[config.mk]
export PLATFORM = ihp-sg13g2
export DESIGN_NAME = logic_unit_driver
export DESIGN_NICKNAME = d
export VERILOG_FILES = /design/src/rtl/logic_unit_pkg.sv /design/src/rtl/logic_unit_driver_settle_counter.sv /design/src/rtl/logic_unit_driver.sv
export SDC_FILE = /design/constraint.sdc
export NUM_CORES = 1
export LEC_CHECK = 0
export ABC_AREA = 1
export BUFFER_PORTS_ARGS = -buffer_cell sg13g2_buf_4
export CAP_MARGIN = 40
export CORE_UTILIZATION = 40
export CTS_CLUSTER_SIZE = 6
export DETAILED_ROUTE_END_ITERATION = 6
export HOLD_SLACK_MARGIN = 0.08
export PLACE_DENSITY = 0.69
export SETUP_SLACK_MARGIN = 0.05
export SLEW_MARGIN = 20
export SYNTH_ARGS = -nofsm -noshare
export SYNTH_HDL_FRONTEND = slang
export SYNTH_SLANG_ARGS = --single-unit
[constraint.sdc]
create_clock -name clk -period 2 [get_ports clk]
set_input_delay 0.1 -clock clk [delete_from_list [all_inputs] [get_ports clk]]
set_output_delay 0.1 -clock clk [all_outputs]
set_load 0.01 [all_outputs]
[src/rtl/logic_unit_pkg.sv]
// ============================================================================
// Module      : logic_unit_pkg
// Description : Shared opcodes, state encodings and decode helpers for the
//               logic-unit sequencing front-end.
// Revision    : 1.0 - initial release
// ============================================================================
`default_nettype none

package logic_unit_pkg;

    // Request opcodes
    localparam logic [1:0] OP_AND  = 2'b00;
    localparam logic [1:0] OP_NAND = 2'b01;
    localparam logic [1:0] OP_OR   = 2'b10;
    localparam logic [1:0] OP_NOR  = 2'b11;

    // Sequencer states
    typedef logic [1:0] state_t;
    localparam state_t ST_IDLE   = 2'd0;
    localparam state_t ST_SETTLE = 2'd1;
    localparam state_t ST_HOLD   = 2'd2;

    // Settle counter width: covers the legal SETTLE_CYCLES range 1..15
    localparam int SETTLE_CNT_W = 4;

    // True when the opcode takes its result from the OR/NOR unit
    function automatic logic op_selects_or(input logic [1:0] op);
        return (op == OP_OR) || (op == OP_NOR);
    endfunction

    // True when the unit should produce the non-inverted function
    function automatic logic op_true_polarity(input logic [1:0] op);
        logic pol;
        case (op)
            OP_AND, OP_OR:   pol = 1'b1;
            OP_NAND, OP_NOR: pol = 1'b0;
            default:         pol = 1'b0;
        endcase
        return pol;
    endfunction

endpackage

`default_nettype wire

[src/rtl/logic_unit_driver_settle_counter.sv]
// ============================================================================
// Module      : settle_counter
// Description : Loadable down-counter that stops at zero and flags done.
// Revision    : 1.0 - initial release
// ============================================================================
`default_nettype none

module settle_counter #(
    parameter int COUNT_W = 4
) (
    input  logic               clk,
    input  logic               reset_n,
    input  logic               load,
    input  logic [COUNT_W-1:0] load_value,
    input  logic               enable,
    output logic               done
);

    logic [COUNT_W-1:0] count;

    // Load takes priority; otherwise count down while enabled, saturating at zero
    always_ff @(posedge clk or negedge reset_n) begin
        if (!reset_n) begin
            count <= '0;
        end else if (load) begin
            count <= load_value;
        end else if (enable && (count != '0)) begin
            count <= count - 1'b1;
        end
    end

    assign done = (count == '0);

endmodule

`default_nettype wire

[src/rtl/logic_unit_driver.sv]
// ============================================================================
// Module      : logic_unit_driver
// Description : Valid/ready sequencing front-end for the 32-bit AND/NAND and
//               OR/NOR combinational units. Launches registered operands,
//               waits a fixed settle time, captures the selected result.
// Revision    : 1.0 - initial release
// ============================================================================
`default_nettype none

module logic_unit_driver
    import logic_unit_pkg::*;
#(
    parameter int WIDTH         = 32,
    parameter int SETTLE_CYCLES = 2,
    parameter int CNT_W         = 8
) (
    input  logic             clk,
    input  logic             reset_n,
    input  logic             req_valid,
    output logic             req_ready,
    input  logic [WIDTH-1:0] req_a,
    input  logic [WIDTH-1:0] req_b,
    input  logic [1:0]       req_op,
    output logic             rsp_valid,
    input  logic             rsp_ready,
    output logic [WIDTH-1:0] rsp_result,
    output logic             rsp_zero,
    output logic [CNT_W-1:0] op_count,
    output logic [WIDTH-1:0] lu_a,
    output logic [WIDTH-1:0] lu_b,
    output logic             lu_andflag,
    output logic             lu_orflag,
    input  logic [WIDTH-1:0] and_out,
    input  logic [WIDTH-1:0] or_out
);

    generate
        if ((SETTLE_CYCLES < 1) || (SETTLE_CYCLES > 15)) begin : g_bad_settle_cycles
            $error("logic_unit_driver: SETTLE_CYCLES must be in 1..15");
        end
    endgenerate

    // Counter is loaded with SETTLE_CYCLES-1 so capture lands SETTLE_CYCLES clocks after accept
    localparam logic [SETTLE_CNT_W-1:0] SETTLE_LOAD = SETTLE_CNT_W'(SETTLE_CYCLES - 1);

    state_t     state;
    state_t     next_state;
    logic       sel_or;
    logic       settle_done;
    logic       accept;
    logic       rsp_fire;
    logic       capture;
    logic [WIDTH-1:0] selected_result;

    assign accept          = req_valid & req_ready;
    assign rsp_fire        = rsp_valid & rsp_ready;
    assign capture         = (state == ST_SETTLE) && settle_done;
    assign selected_result = sel_or ? or_out : and_out;

    settle_counter #(
        .COUNT_W    (SETTLE_CNT_W)
    ) u_settle_counter (
        .clk        (clk),
        .reset_n    (reset_n),
        .load       (accept),
        .load_value (SETTLE_LOAD),
        .enable     (state == ST_SETTLE),
        .done       (settle_done)
    );

    // State register
    always_ff @(posedge clk or negedge reset_n) begin
        if (!reset_n) begin
            state <= ST_IDLE;
        end else begin
            state <= next_state;
        end
    end

    // Next-state logic; a HOLD handshake with a concurrent accept goes straight back to SETTLE
    always_comb begin
        next_state = state;
        case (state)
            ST_IDLE: begin
                if (accept) begin
                    next_state = ST_SETTLE;
                end
            end
            ST_SETTLE: begin
                if (settle_done) begin
                    next_state = ST_HOLD;
                end
            end
            ST_HOLD: begin
                if (rsp_ready) begin
                    next_state = accept ? ST_SETTLE : ST_IDLE;
                end
            end
            default: next_state = ST_IDLE;
        endcase
    end

    // Handshake outputs; req_ready is masked while reset is held so nothing is accepted in reset
    always_comb begin
        req_ready = 1'b0;
        rsp_valid = 1'b0;
        case (state)
            ST_IDLE: req_ready = reset_n;
            ST_HOLD: begin
                req_ready = rsp_ready & reset_n;
                rsp_valid = 1'b1;
            end
            default: ;
        endcase
    end

    // Operand launch registers feeding both units; held until the next accept
    always_ff @(posedge clk or negedge reset_n) begin
        if (!reset_n) begin
            lu_a       <= '0;
            lu_b       <= '0;
            sel_or     <= 1'b0;
            lu_andflag <= 1'b0;
            lu_orflag  <= 1'b0;
        end else if (accept) begin
            lu_a       <= req_a;
            lu_b       <= req_b;
            sel_or     <= op_selects_or(req_op);
            lu_andflag <= op_true_polarity(req_op);
            lu_orflag  <= op_true_polarity(req_op);
        end
    end

    // Result capture; unit outputs are only looked at on the final settle clock
    always_ff @(posedge clk or negedge reset_n) begin
        if (!reset_n) begin
            rsp_result <= '0;
            rsp_zero   <= 1'b0;
        end else if (capture) begin
            rsp_result <= selected_result;
            rsp_zero   <= (selected_result == '0);
        end
    end

    // Completed-response counter, wraps silently
    always_ff @(posedge clk or negedge reset_n) begin
        if (!reset_n) begin
            op_count <= '0;
        end else if (rsp_fire) begin
            op_count <= op_count + 1'b1;
        end
    end

endmodule

`default_nettype wire

## Word level (Yosys, flattened, before mapping)

Cells that the tools add are included.

| word-level totals | value |
|---|---|
| register bits after elaboration | 113 |
| bits of input ports | 134 |
| output and inout port bits | 109 |
| logic and storage cells | 45 |

| operators by class | value |
|---|---|
| add/subtract/negate cells | 2 |
| equality and inequality tests | 8 |
| multiplexer cells | 11 |
| bitwise gates (word level) | 3 |
| reduce and logical (&&, ||, !) cells | 12 |

Operators with widths:

| kind | number |
|---|---|
| 32-bit logical NOT | 1 |
| 32-bit two-way mux | 1 |
| 8-bit by 1-bit adder with 8-bit output (second input constant) | 1 |
| 4-bit two-way mux | 2 |
| 2-bit == test (second input constant) | 3 |
| 2-bit two-way mux | 3 |
| 2-bit inequality test (second input constant) | 3 |
| 2-bit case mux with 3 select lines | 1 |
| 2-bit by 1-bit == test with 1-bit output (second input constant) | 2 |
| 2-bit logical NOT | 2 |
| 4-bit logical NOT | 1 |
| 1-bit case mux with 2 select lines | 2 |
| 4-bit nonzero test | 1 |
| 2-bit OR reduction | 2 |
| 4-bit by 1-bit subtractor with 4-bit output (second input constant) | 1 |
| 1-bit bitwise AND | 3 |
| 3-bit AND reduction | 1 |
| 1-bit logical AND | 2 |
| 1-bit two-way mux | 2 |
| 2-bit nonzero test | 1 |
| 1-bit logical OR | 1 |

## Depth between registers and ports, before layout

Gate-level depths: netlist of the first run.

| depth | value |
|---|---|
| depth in word-level cells | 6 |
| gate-level depth with buffers | 12 |

## Cells and area by module

A second synthesis of the first run with hierarchy kept.

| second synthesis, totals | value |
|---|---|
| cells, all modules | 462 |
| area total of the unflattened synthesis | 9110.1 µm² |

Modules (own cells, without submodules):

| module | instances | cells each | area an instance (µm²) | sequential area each (µm²) |
|---|---|---|---|---|
| logic_unit_driver | 1 | 424 | 8645.6 | 5339.8 |
| settle_counter | 1 | 38 | 464.5 | 196.0 |

## Worst setup path after synthesis of the first run

Ideal clock, no wire load.

| path | value |
|---|---|
| kind | reg-to-reg |
| start | reg sel_or |
| end | reg rsp_zero |
| setup time | 0.116 ns |
| arrival | 0.851 ns |
| data required time | 1.884 ns |
| path slack | 1.032 ns |
| stages on the path, launching flop included | 11 |
| path buffers | 3 |
| clock period less this slack | 0.968 ns |
| cell sequence | dfrbpq_1 -> buf_16 -> buf_16 -> buf_16 -> o21ai_1 -> nand2_1 -> nor2_2 -> nand2_2 -> nor2_2 -> nand2_2 -> nand2_2 |

| on the way | value |
|---|---|
| longest elaborated chain between the ends | 2 |

Ends and longest elaborated chain:

| item | line | source |
|---|---|---|
| start: declaration | logic_unit_driver.sv:48 | `logic sel_or;` |
| start signal: assignment | logic_unit_driver.sv:128 | `sel_or <= op_selects_or(req_op);` |
| 32-bit two-way mux | logic_unit_driver.sv:58 | `assign selected_result = sel_or ? or_out : and_out;` |
| 32-bit logical NOT | logic_unit_driver.sv:141 | `rsp_zero <= (selected_result == '0);` |
| end signal: assignment | logic_unit_driver.sv:141 |  |
| end: declaration | logic_unit_driver.sv:27 | `output logic rsp_zero,` |

No other way between the ends.
A chain may end at the register's enable or synchronous reset.

## Worst setup path after layout of the first run

| path | value |
|---|---|
| start | reg sel_or |
| end | reg rsp_result[14] |

| on the way | value |
|---|---|
| longest elaborated chain between the ends | 1 |

Ends and longest elaborated chain:

| item | line | source |
|---|---|---|
| 32-bit two-way mux | logic_unit_driver.sv:58 |  |
| end signal: assignment | logic_unit_driver.sv:140 | `rsp_result <= selected_result;` |
| end: declaration | logic_unit_driver.sv:26 | `output logic [WIDTH-1:0] rsp_result,` |

No other way between the ends.

==> results of run 1 <==
-- sequential cells by signal (all words and copies together), names as in the netlist --
register,cells
op_count,8
lu_a,32
lu_orflag,1
sel_or,1
state,2
rsp_zero,1
u_settle_counter.count,4
rsp_result,32
lu_b,32
-- how the worst max path moves through the flow --
stage | from | to | slack, ns | depth (start not counted)
6_report | sel_or | rsp_result[14] | 0.41 | 7
5_1_grt | sel_or | rsp_result[14] | 0.28 | 7
4_1_cts | sel_or | rsp_result[12] | 0.45 | 7
3_5_place_dp | reset_n | lu_b[26] | 0.57 | 5
3_3_place_gp | reset_n | lu_b[30] | 0.62 | 5
2_1_floorplan | sel_or | rsp_zero | 1.03 | 10
-- critical path: stages (launching register included) --
cell,delay [ns]
dfrbpq_1,0.26
buf_1,0.16
buf_1,0.18
buf_1,0.19
nand2_1,0.09
o21ai_1,0.07
dlygate4sd3_1,0.41
mux2_1,0.09
-- through the flow --
stage	hold WS, ns	total power, mW	cell area [um2]
global route	0.08965	12.31	16300
global placement	0.2646	8.013	12590
detailed placement	0.2736	8.056	12590
CTS	0.08376	11.77	16300
floorplan	0.1815	6.451	9219
finish	0.1002	11.81	16300
-- power by group through the flow --
| stage | Sequential, mW | Combinational (mW) | Clock [mW] |
|---|---|---|---|
| CTS | 4.97 | 3.47 | 3.33 |
| global placement | 4.96 | 3.06 | 0 |
| detailed placement | 4.97 | 3.09 | 0 |
| global route | 5.06 | 3.75 | 3.50 |
| finish | 4.98 | 3.50 | 3.33 |
| floorplan | 5.05 | 1.40 | 0 |
-- what timing repair did --
action | 4_1_cts | 5_1_grt
hold endpoints to repair | 109 | 0
hold buffers | 130 | 0
setup buffers | 0 | 0
-- cell type report --
cell class	instances	area (um2)	share of cell area (%)
timing repair buffer	419	5980	36.69
sequential	113	5536	33.96
multi-input combinational	257	3086	18.93
clock buffer	49	1504	9.228
inverter	16	112.5	0.6901
clock inverter	15	81.65	0.5009
-- layer usage --
layer,vias to the layer above,track usage (%),routed length [um]
Metal5,-,0,4
Metal4,2,0,364
Metal3,65,16.64,12350
Metal2,2122,24.09,13380
Metal1,2359,-,-
-- cells in the final DEF (no fill, tap or decap) --
master,count
buf_4,242
dlygate4sd3_1,130
dfrbpq_1,113
mux2_1,92
nand2_1,83
buf_1,45
buf_8,33
inv_1,27
o21ai_1,20
buf_16,16
nor2_1,15
nor2_2,7
nand2_2,7
a21oi_1,6
nand2b_1,6
nand3_1,5
xnor2_1,4
inv_4,2
nor3_2,2
nor2b_2,2
nor2b_1,2
xor2_1,2
buf_2,2
inv_2,1
a21oi_2,1
a21o_1,1
inv_8,1
and3_1,1
a221oi_1,1
-- logic make-up (layout without fill, tap and decap cells) --
group / count (synthesis) / count (layout) / share of synthesized area [%]
DFF: 113 / 113 / 60.05
muxes: 92 / 92 / 18.11
and+or+nand+nor: 130 / 130 / 11.42
AOI/OAI and AO/OA: 29 / 29 / 3.011
xor gates and xnor gates: 6 / 6 / 0.9447
buffers and inverters: 37 / 499 / 6.475
==> results.cfg, run 1 <==
[sta]
worst_pin_slew_ns = 0.2540
fin_ws_ns = 0.4138
maxSlewViolCount = 0
grt_setup_unrepaired = false
drv_fanout = 1
fin_skew_ns = 0.009044
max_freq_ghz = 0.6304
fin_crit_sh_pct = 79.31
fin_crit_ns = 1.586
setup_viol = 0
relSlewSlack_pct = 89.87
finalHoldViolations = 0
setup_tns_ns = 0

[drt]
post_drt_wl_per_cell_um = 30.03
postRouteAntennaNets = 0
viasPerCell = 5.234
dr_total_vias = 4548
drcViolationCount = 0
drt_iter0_drc = 197
first_pass_iters = 4
routed_wl_mm = 26.09

[setup_path]
cp_max_fo = 8
cp_data_arrival_time_ns = 1.82
crit_path_end_kind = flop
timing.rr.end = rsp_result[14]
reg2reg_slack_ns = 0.41
worst-setup-path-type = flop to flop
worst-endpoint-required_ns = 2.24
rr_worst_depth = 7
reg2reg_from = sel_or
start_kind = flop

[synth]
yosysSeqAreaShare_pct = 60.05
avgSynthCellArea_um2 = 22.65
ys_top_cells_by_count = dfrbpq_1 (113), mux2_1 (92), nand2_1 (83)
yosysTopAreaCellShare_pct = 60.05
synth_cell_types = 28
synth_area_leaders = dfrbpq_1 (60%), mux2_1 (18%), nand2_1 (6.5%), buf_8 (2.8%), o21ai_1 (2.0%)
syn_nets = 541
synthCells = 407
synthesis.area_um2 = 9219
ys.flop_type = dfrbpq_1
yosys.area.top_type = dfrbpq_1
synth.most_common_cell = dfrbpq_1
yosys_register_bits = 113
ys.warnings.count = 1

[place]
gp_congestion = 0.5943
dp_cells = 675
io_buffers = 242
place_ws_ns = 0.5739
dp_hpwl_mm = 18.01

[pwr]
power_frac_seq_pct = 42.1
comb_power_share_pct = 29.7
powerDensity_nw_per_um2 = 724.6
netSwitchingPower_mw = 2.729
p_clk_share_pct = 28.2
p_int_mw = 9.081
swShare_pct = 23.11
ir_drop_mv = 7.606
cellLeakagePower_nw = 585.8

[clock_network]
cts_buffers = 49
tritoncts = built
cts.path.max_buffers = 3
cts.clk_slew.worst_paths_ns = 0.02
clock-sinks = 113
post_cts_resized = 0
cts-root-buf = buf_8
htreeDepth = 5
worstSkewPairLatency_ns = 0.36

[grt]
antenna_found_initial = 0
grt_usage_pct = 10.00
grt_pass1_vias = 5123
grt_remaining_overflow = 0
grt_max_degree = 17
grt_pass1_wl_mm = 38.59

[status]
violations = fanout limit
status = complete, but fails checks

[hold_path]
hold_path_end = rsp_result[20]
min_path_cells = 4
worstHoldStart = or_out[20]
min_path_type = input pin to flop

[floorplan]
die_w_um = 186.8
core_area_um2 = 22290
rows = 39
pin_count = 243
dieHeight_um = 186.8
nWellTaps = 0
start_util_pct = 41.36
die_area_um2 = 34900

[finish]
finalNonFillerCells = 869
nFillCells = 831
antenna_cells = 0
layout-drive-gt1-share_pct = 36.36
syn2layout_area_growth_pct = 76.82
fin_nets = 990
post-route-util_pct = 73.13

[job]
cap_violations = 0
Note: power is estimated with default switching activity, not from simulation.
==> inputs of run 2 (changes only) <==
==> constraint.sdc (replaced) <==
create_clock -name clk -period 1.5 [get_ports clk]
set_input_delay 0.075 -clock clk [delete_from_list [all_inputs] [get_ports clk]]
set_output_delay 0.075 -clock clk [all_outputs]
set_load 0.01 [all_outputs]
==> results.cfg, run 2 (same netlist as run 1, synthesis figures left out) <==
[status]
status = complete, but fails checks
violations = fanout limit

[floorplan]
core_area_um2 = 22290
rows = 39
dieHeight_um = 186.8
die_w_um = 186.8
pin_count = 243
nWellTaps = 0
start_util_pct = 41.36
die_area_um2 = 34900

[setup_path]
timing.rr.end = rsp_result[12]
worst-setup-path-type = flop to flop
slowest_stage = dlygate4sd3_1
crit_end = rsp_result[12]
worst-endpoint-required_ns = 1.74
reg2reg_from = sel_or
reg2reg_slack_ns = 0.17
path_cells = buf_2 -> buf_1 -> nand2_1 -> o21ai_1 -> dlygate4sd3_1 -> mux2_1
cp_data_arrival_time_ns = 1.57
crit_path_end_kind = flop
start_kind = flop
startpoint = sel_or
slowest_delay_ns = 0.41
rr_worst_depth = 6
cp_max_fo = 8

[finish]
finalInstanceArea_um2 = 16430
antenna_cells = 0
post-route-util_pct = 73.72
layout-drive-gt1-share_pct = 37.06
mostFrequentLayoutCell = buf_4
reg.largest.list = lu_a: 32 flops, lu_b: 32 flops, rsp_result: 32 flops
fin_nets = 998
syn2layout_area_growth_pct = 78.25
final_cell_mix = buf_4 (246), dlygate4sd3_1 (134), dfrbpq_1 (112), mux2_1 (92), nand2_1 (83)
nFillCells = 841
finalNonFillerCells = 877

[place]
dp_cells = 679
dp_hpwl_mm = 18.12
dpl_cell_area_um2 = 12660
gp_congestion = 0.6105
io_buffers = 242

[grt]
grt_remaining_overflow = 0
grt_pass1_wl_mm = 39.10
antenna_found_initial = 0
grt_max_degree = 17
grt_pass1_vias = 5097
grt_usage_pct = 10.22

[pwr]
ir_drop_mv = 5.420
netSwitchingPower_mw = 3.665
power_frac_seq_pct = 42.1
comb_power_share_pct = 29.8
p_int_mw = 12.15
p_clk_share_pct = 28.1
powerDensity_nw_per_um2 = 962.6
cellLeakagePower_nw = 577.9
swShare_pct = 23.17

[sta]
grt_setup_unrepaired = false
fin_crit_sh_pct = 88.46
hold_ws_ns = 0.1039
finalHoldViolations = 0
maxSlewViolCount = 0
setup_viol = 0
worst_pin_slew_ns = 0.2425
fin_skew_ns = 0.007307
fin_crit_ns = 1.327
setup_tns_ns = 0
drv_fanout = 1
max_freq_ghz = 0.7537
relSlewSlack_pct = 90.33

[hold_path]
min_path_type = input pin to flop

[drt]
drt_iter0_drc = 232
viasPerCell = 5.206
first_pass_iters = 4
postRouteAntennaNets = 0
post_drt_wl_per_cell_um = 30.52
dr_total_vias = 4566
drcViolationCount = 0
routed_wl_mm = 26.77

[clock_network]
worstSkewPairLatency_ns = 0.36
cts.clk_slew.worst_paths_ns = 0.02
cts.path.max_buffers = 3
tritoncts = built
cts_buffers = 49
clock-sinks = 113
cts-root-buf = buf_8
htreeDepth = 5

[job]
cap_violations = 0
run 2: changes by cell type in the layout (fill, tap and decap cells not counted), sizes merged:
cell,change
dlygate4sd3,+4
buf,+4
run 2: through the flow:
| stage | worst slack [ns] | total power, mW |
|---|---|---|
| CTS | 0.09214 | 15.78 |
| floorplan | 0.5325 | 8.601 |
| detailed placement | 0.2482 | 10.78 |
| global placement | 0.3031 | 10.72 |
| global route | 0.07010 | 16.47 |
| finish | 0.1732 | 15.82 |
run 2: power by group through the flow:
stage | logic, mW | registers (mW) | clock network, mW
CTS | 4.67 | 6.65 | 4.46
finish | 4.71 | 6.66 | 4.45
global placement | 4.09 | 6.63 | 0
floorplan | 1.87 | 6.74 | 0
global route | 5.04 | 6.78 | 4.66
detailed placement | 4.13 | 6.65 | 0
run 2: worst min-delay path by stage:
stage               start  depth (start not counted)       endpoint  slack (ns)
3_5_place_dp    req_op[0]                          2      lu_orflag        0.24
3_3_place_gp    req_op[0]                          2      lu_orflag        0.24
6_report       or_out[17]                          8       rsp_zero        0.10
2_1_floorplan   req_op[0]                          1      lu_orflag        0.16
5_1_grt        or_out[17]                          8       rsp_zero        0.12
4_1_cts        and_out[3]                          5  rsp_result[3]        0.08
run 2: layout make-up:
cell class	count	area (um2)	area share, %
clock inverters	15	81.65	0.4969
flip-flops and latches	113	5538	33.70
repair buffers	427	6111	37.19
inverters	16	112.5	0.6846
multi-input cells	257	3086	18.78
clock buffers	49	1504	9.153
run 2: metal layers:
layer   share of wire (%)  GRT usage [%]  routed length, um  vias to the layer above
Metal1                  -              -                  -                     2377
Metal2                 52          25.23              13990                     2116
Metal3                 46          16.36              12230                       71
Metal4                2.0         0.1931                525                        2
Metal5              0.067              0                 18                        -
run 2: critical path, delay by kind of cell (launching register included):
kind                   cells  cell delay (ns)
and+or+nand+nor            1             0.08
DFF                        1             0.25
buffers and inverters      3             0.72
AOI/OAI and AO/OA          1             0.07
muxes                      1             0.09
run 2: repair_timing:
action,4_1_cts,5_1_grt
hold endpoints to repair,109,0
setup buffers,0,0
setup endpoints to repair,0,5
resized for setup,0,2
hold buffers,134,0
==> inputs of run 3 (changes only) <==
--- a/config.mk
+++ b/config.mk
@@ -8,11 +8,11 @@
 export ABC_AREA = 1
 export BUFFER_PORTS_ARGS = -buffer_cell sg13g2_buf_4
 export CAP_MARGIN = 40
-export CORE_UTILIZATION = 40
+export CORE_UTILIZATION = 49
 export CTS_CLUSTER_SIZE = 6
 export DETAILED_ROUTE_END_ITERATION = 6
 export HOLD_SLACK_MARGIN = 0.08
-export PLACE_DENSITY = 0.69
+export PLACE_DENSITY = 0.82
 export SETUP_SLACK_MARGIN = 0.05
 export SLEW_MARGIN = 20
 export SYNTH_ARGS = -nofsm -noshare
==> results.cfg, run 3 (same netlist as run 1, synthesis figures left out) <==
[status]
status = complete, but fails checks
violations = fanout limit

[setup_path]
cp_max_fo = 8
reg2reg_slack_ns = 0.17
worst-setup-path-type = input pin to async pin
cp_data_arrival_time_ns = 1.63
start_kind = input pin
crit_path_end_kind = async pin
worst-endpoint-required_ns = 1.73

[place]
dp_hpwl_mm = 18.10
io_buffers = 242
place_ws_ns = 0.1665
gp_congestion = 0.5948

[drt]
wl_metal3_mm = 12.88
wl_metal2_mm = 16.06
routed-wl-metal4_mm = 1.166
highest_layer = Metal5
drcViolationCount = 0
routed_wl_mm = 30.11
postRouteAntennaNets = 0
first_pass_iters = 5
post_drt_wl_per_cell_um = 34.10
drt_iter0_drc = 285
dr_total_vias = 4967
viasPerCell = 5.625

[finish]
layout-drive-gt1-share_pct = 36.58
final_cell_mix = buf_4 (278), dlygate4sd3_1 (138), dfrbpq_1 (112), mux2_1 (92), nand2_1 (83)
nFillCells = 492
syn2layout_area_growth_pct = 72.15
reg.largest.list = lu_a: 32 flops, lu_b: 32 flops, rsp_result: 32 flops
antenna_cells = 0
fin_nets = 1004
mostFrequentLayoutCell = buf_4

[grt]
grt_max_degree = 17
grt_pass1_vias = 5274
grt_remaining_overflow = 0
grt_usage_pct = 13.63
grt_pass1_wl_mm = 43.55
antenna_found_initial = 0

[sta]
fin_skew_ns = 0.01835
maxSlewViolCount = 0
setup_viol = 0
hold_ws_ns = 0.1056
max_freq_ghz = 0.7160
drv_fanout = 1
worst_pin_slew_ns = 0.2750
setup_tns_ns = 0
finalHoldViolations = 0
fin_crit_ns = 1.397
relSlewSlack_pct = 89.03
fin_crit_sh_pct = 93.11
fin_ws_ns = 0.1034
grt_setup_unrepaired = false

[hold_path]
min_path_type = input pin to flop

[floorplan]
nWellTaps = 0
rows = 35
die_area_um2 = 29640
die_w_um = 172.2
dieHeight_um = 172.2
core_area_um2 = 18100
pin_count = 243
start_util_pct = 50.94

[clock_network]
cts.clk_slew.worst_paths_ns = 0.04
cts.path.max_buffers = 3
tritoncts = built
htreeDepth = 5
worstSkewPairLatency_ns = 0.43
cts-root-buf = buf_4
cts_buffers = 49
clock-sinks = 113

[pwr]
powerDensity_nw_per_um2 = 896.2
cellLeakagePower_nw = 343.8
ir_drop_mv = 5.517

[job]
cap_violations = 0
==> run 3: what timing repair did <==
item / in CTS / in global routing
setup buffers: 0 / 4
endpoints found under the setup margin: 0 / 7
resized for setup: 0 / 2
hold buffers: 138 / 0
endpoints found under the hold margin: 122 / 0
==> run 3: final cells by class <==
class / count / area, um2 / share of cell area (%)
clock buffers: 49 / 856.4 / 5.396
multi-input cells: 257 / 3086 / 19.45
inverters: 16 / 112.5 / 0.7088
repair buffers: 433 / 6196 / 39.04
flip-flops and latches: 113 / 5538 / 34.89
clock inverters: 15 / 81.65 / 0.5145
==> run 3: final timing paths <==
| path | from | end | depth (start not counted) |
|---|---|---|---|
| min reg2reg | op_count[7] | op_count[7] | 1 |
| min | and_out[30] | rsp_zero | 8 |
| min in group asynchronous | reset_n | rsp_result[21] | 2 |
| max in group clk | sel_or | rsp_result[12] | 6 |
| max reg2reg | sel_or | rsp_result[12] | 6 |
| max | reset_n | lu_b[31] | 6 |
==> run 3: metrics by stage <==
| step | instance area, um2 | std cells | power (mW) | util (%) |
|---|---|---|---|---|
| floorplan | 9219 | 407 | 8.601 | - |
| global placement | 12640 | 677 | 10.69 | 69.83 |
| detailed placement | 12640 | 677 | 10.79 | 69.83 |
| CTS | 15830 | 879 | 13.84 | 87.47 |
| global route | 15870 | 883 | 14.78 | 87.69 |
| finish | 15870 | 883 | 14.22 | 87.69 |
==> run 3: critical path: stages <==
cell and delay [ns]:
dlygate4sd3_1 0.35, buf_4 0.13, buf_1 0.21, buf_1 0.27, buf_1 0.30, buf_1 0.29
==> run 3: power by group <==
group / total [mW] / switching [mW] / internal (mW)
sequential: 6.70 / 0.681 / 6.02
combinational: 4.86 / 1.94 / 2.92
clock: 2.66 / 1.05 / 1.61
total: 14.2 / 3.67 / 10.6
==> run 3: routing by layer <==
metal / up-vias / track usage (%)
Metal5: - / 0
Metal1: 2394 / -
Metal4: 3 / 0.8129
Metal2: 2415 / 35.17
Metal3: 155 / 20.21
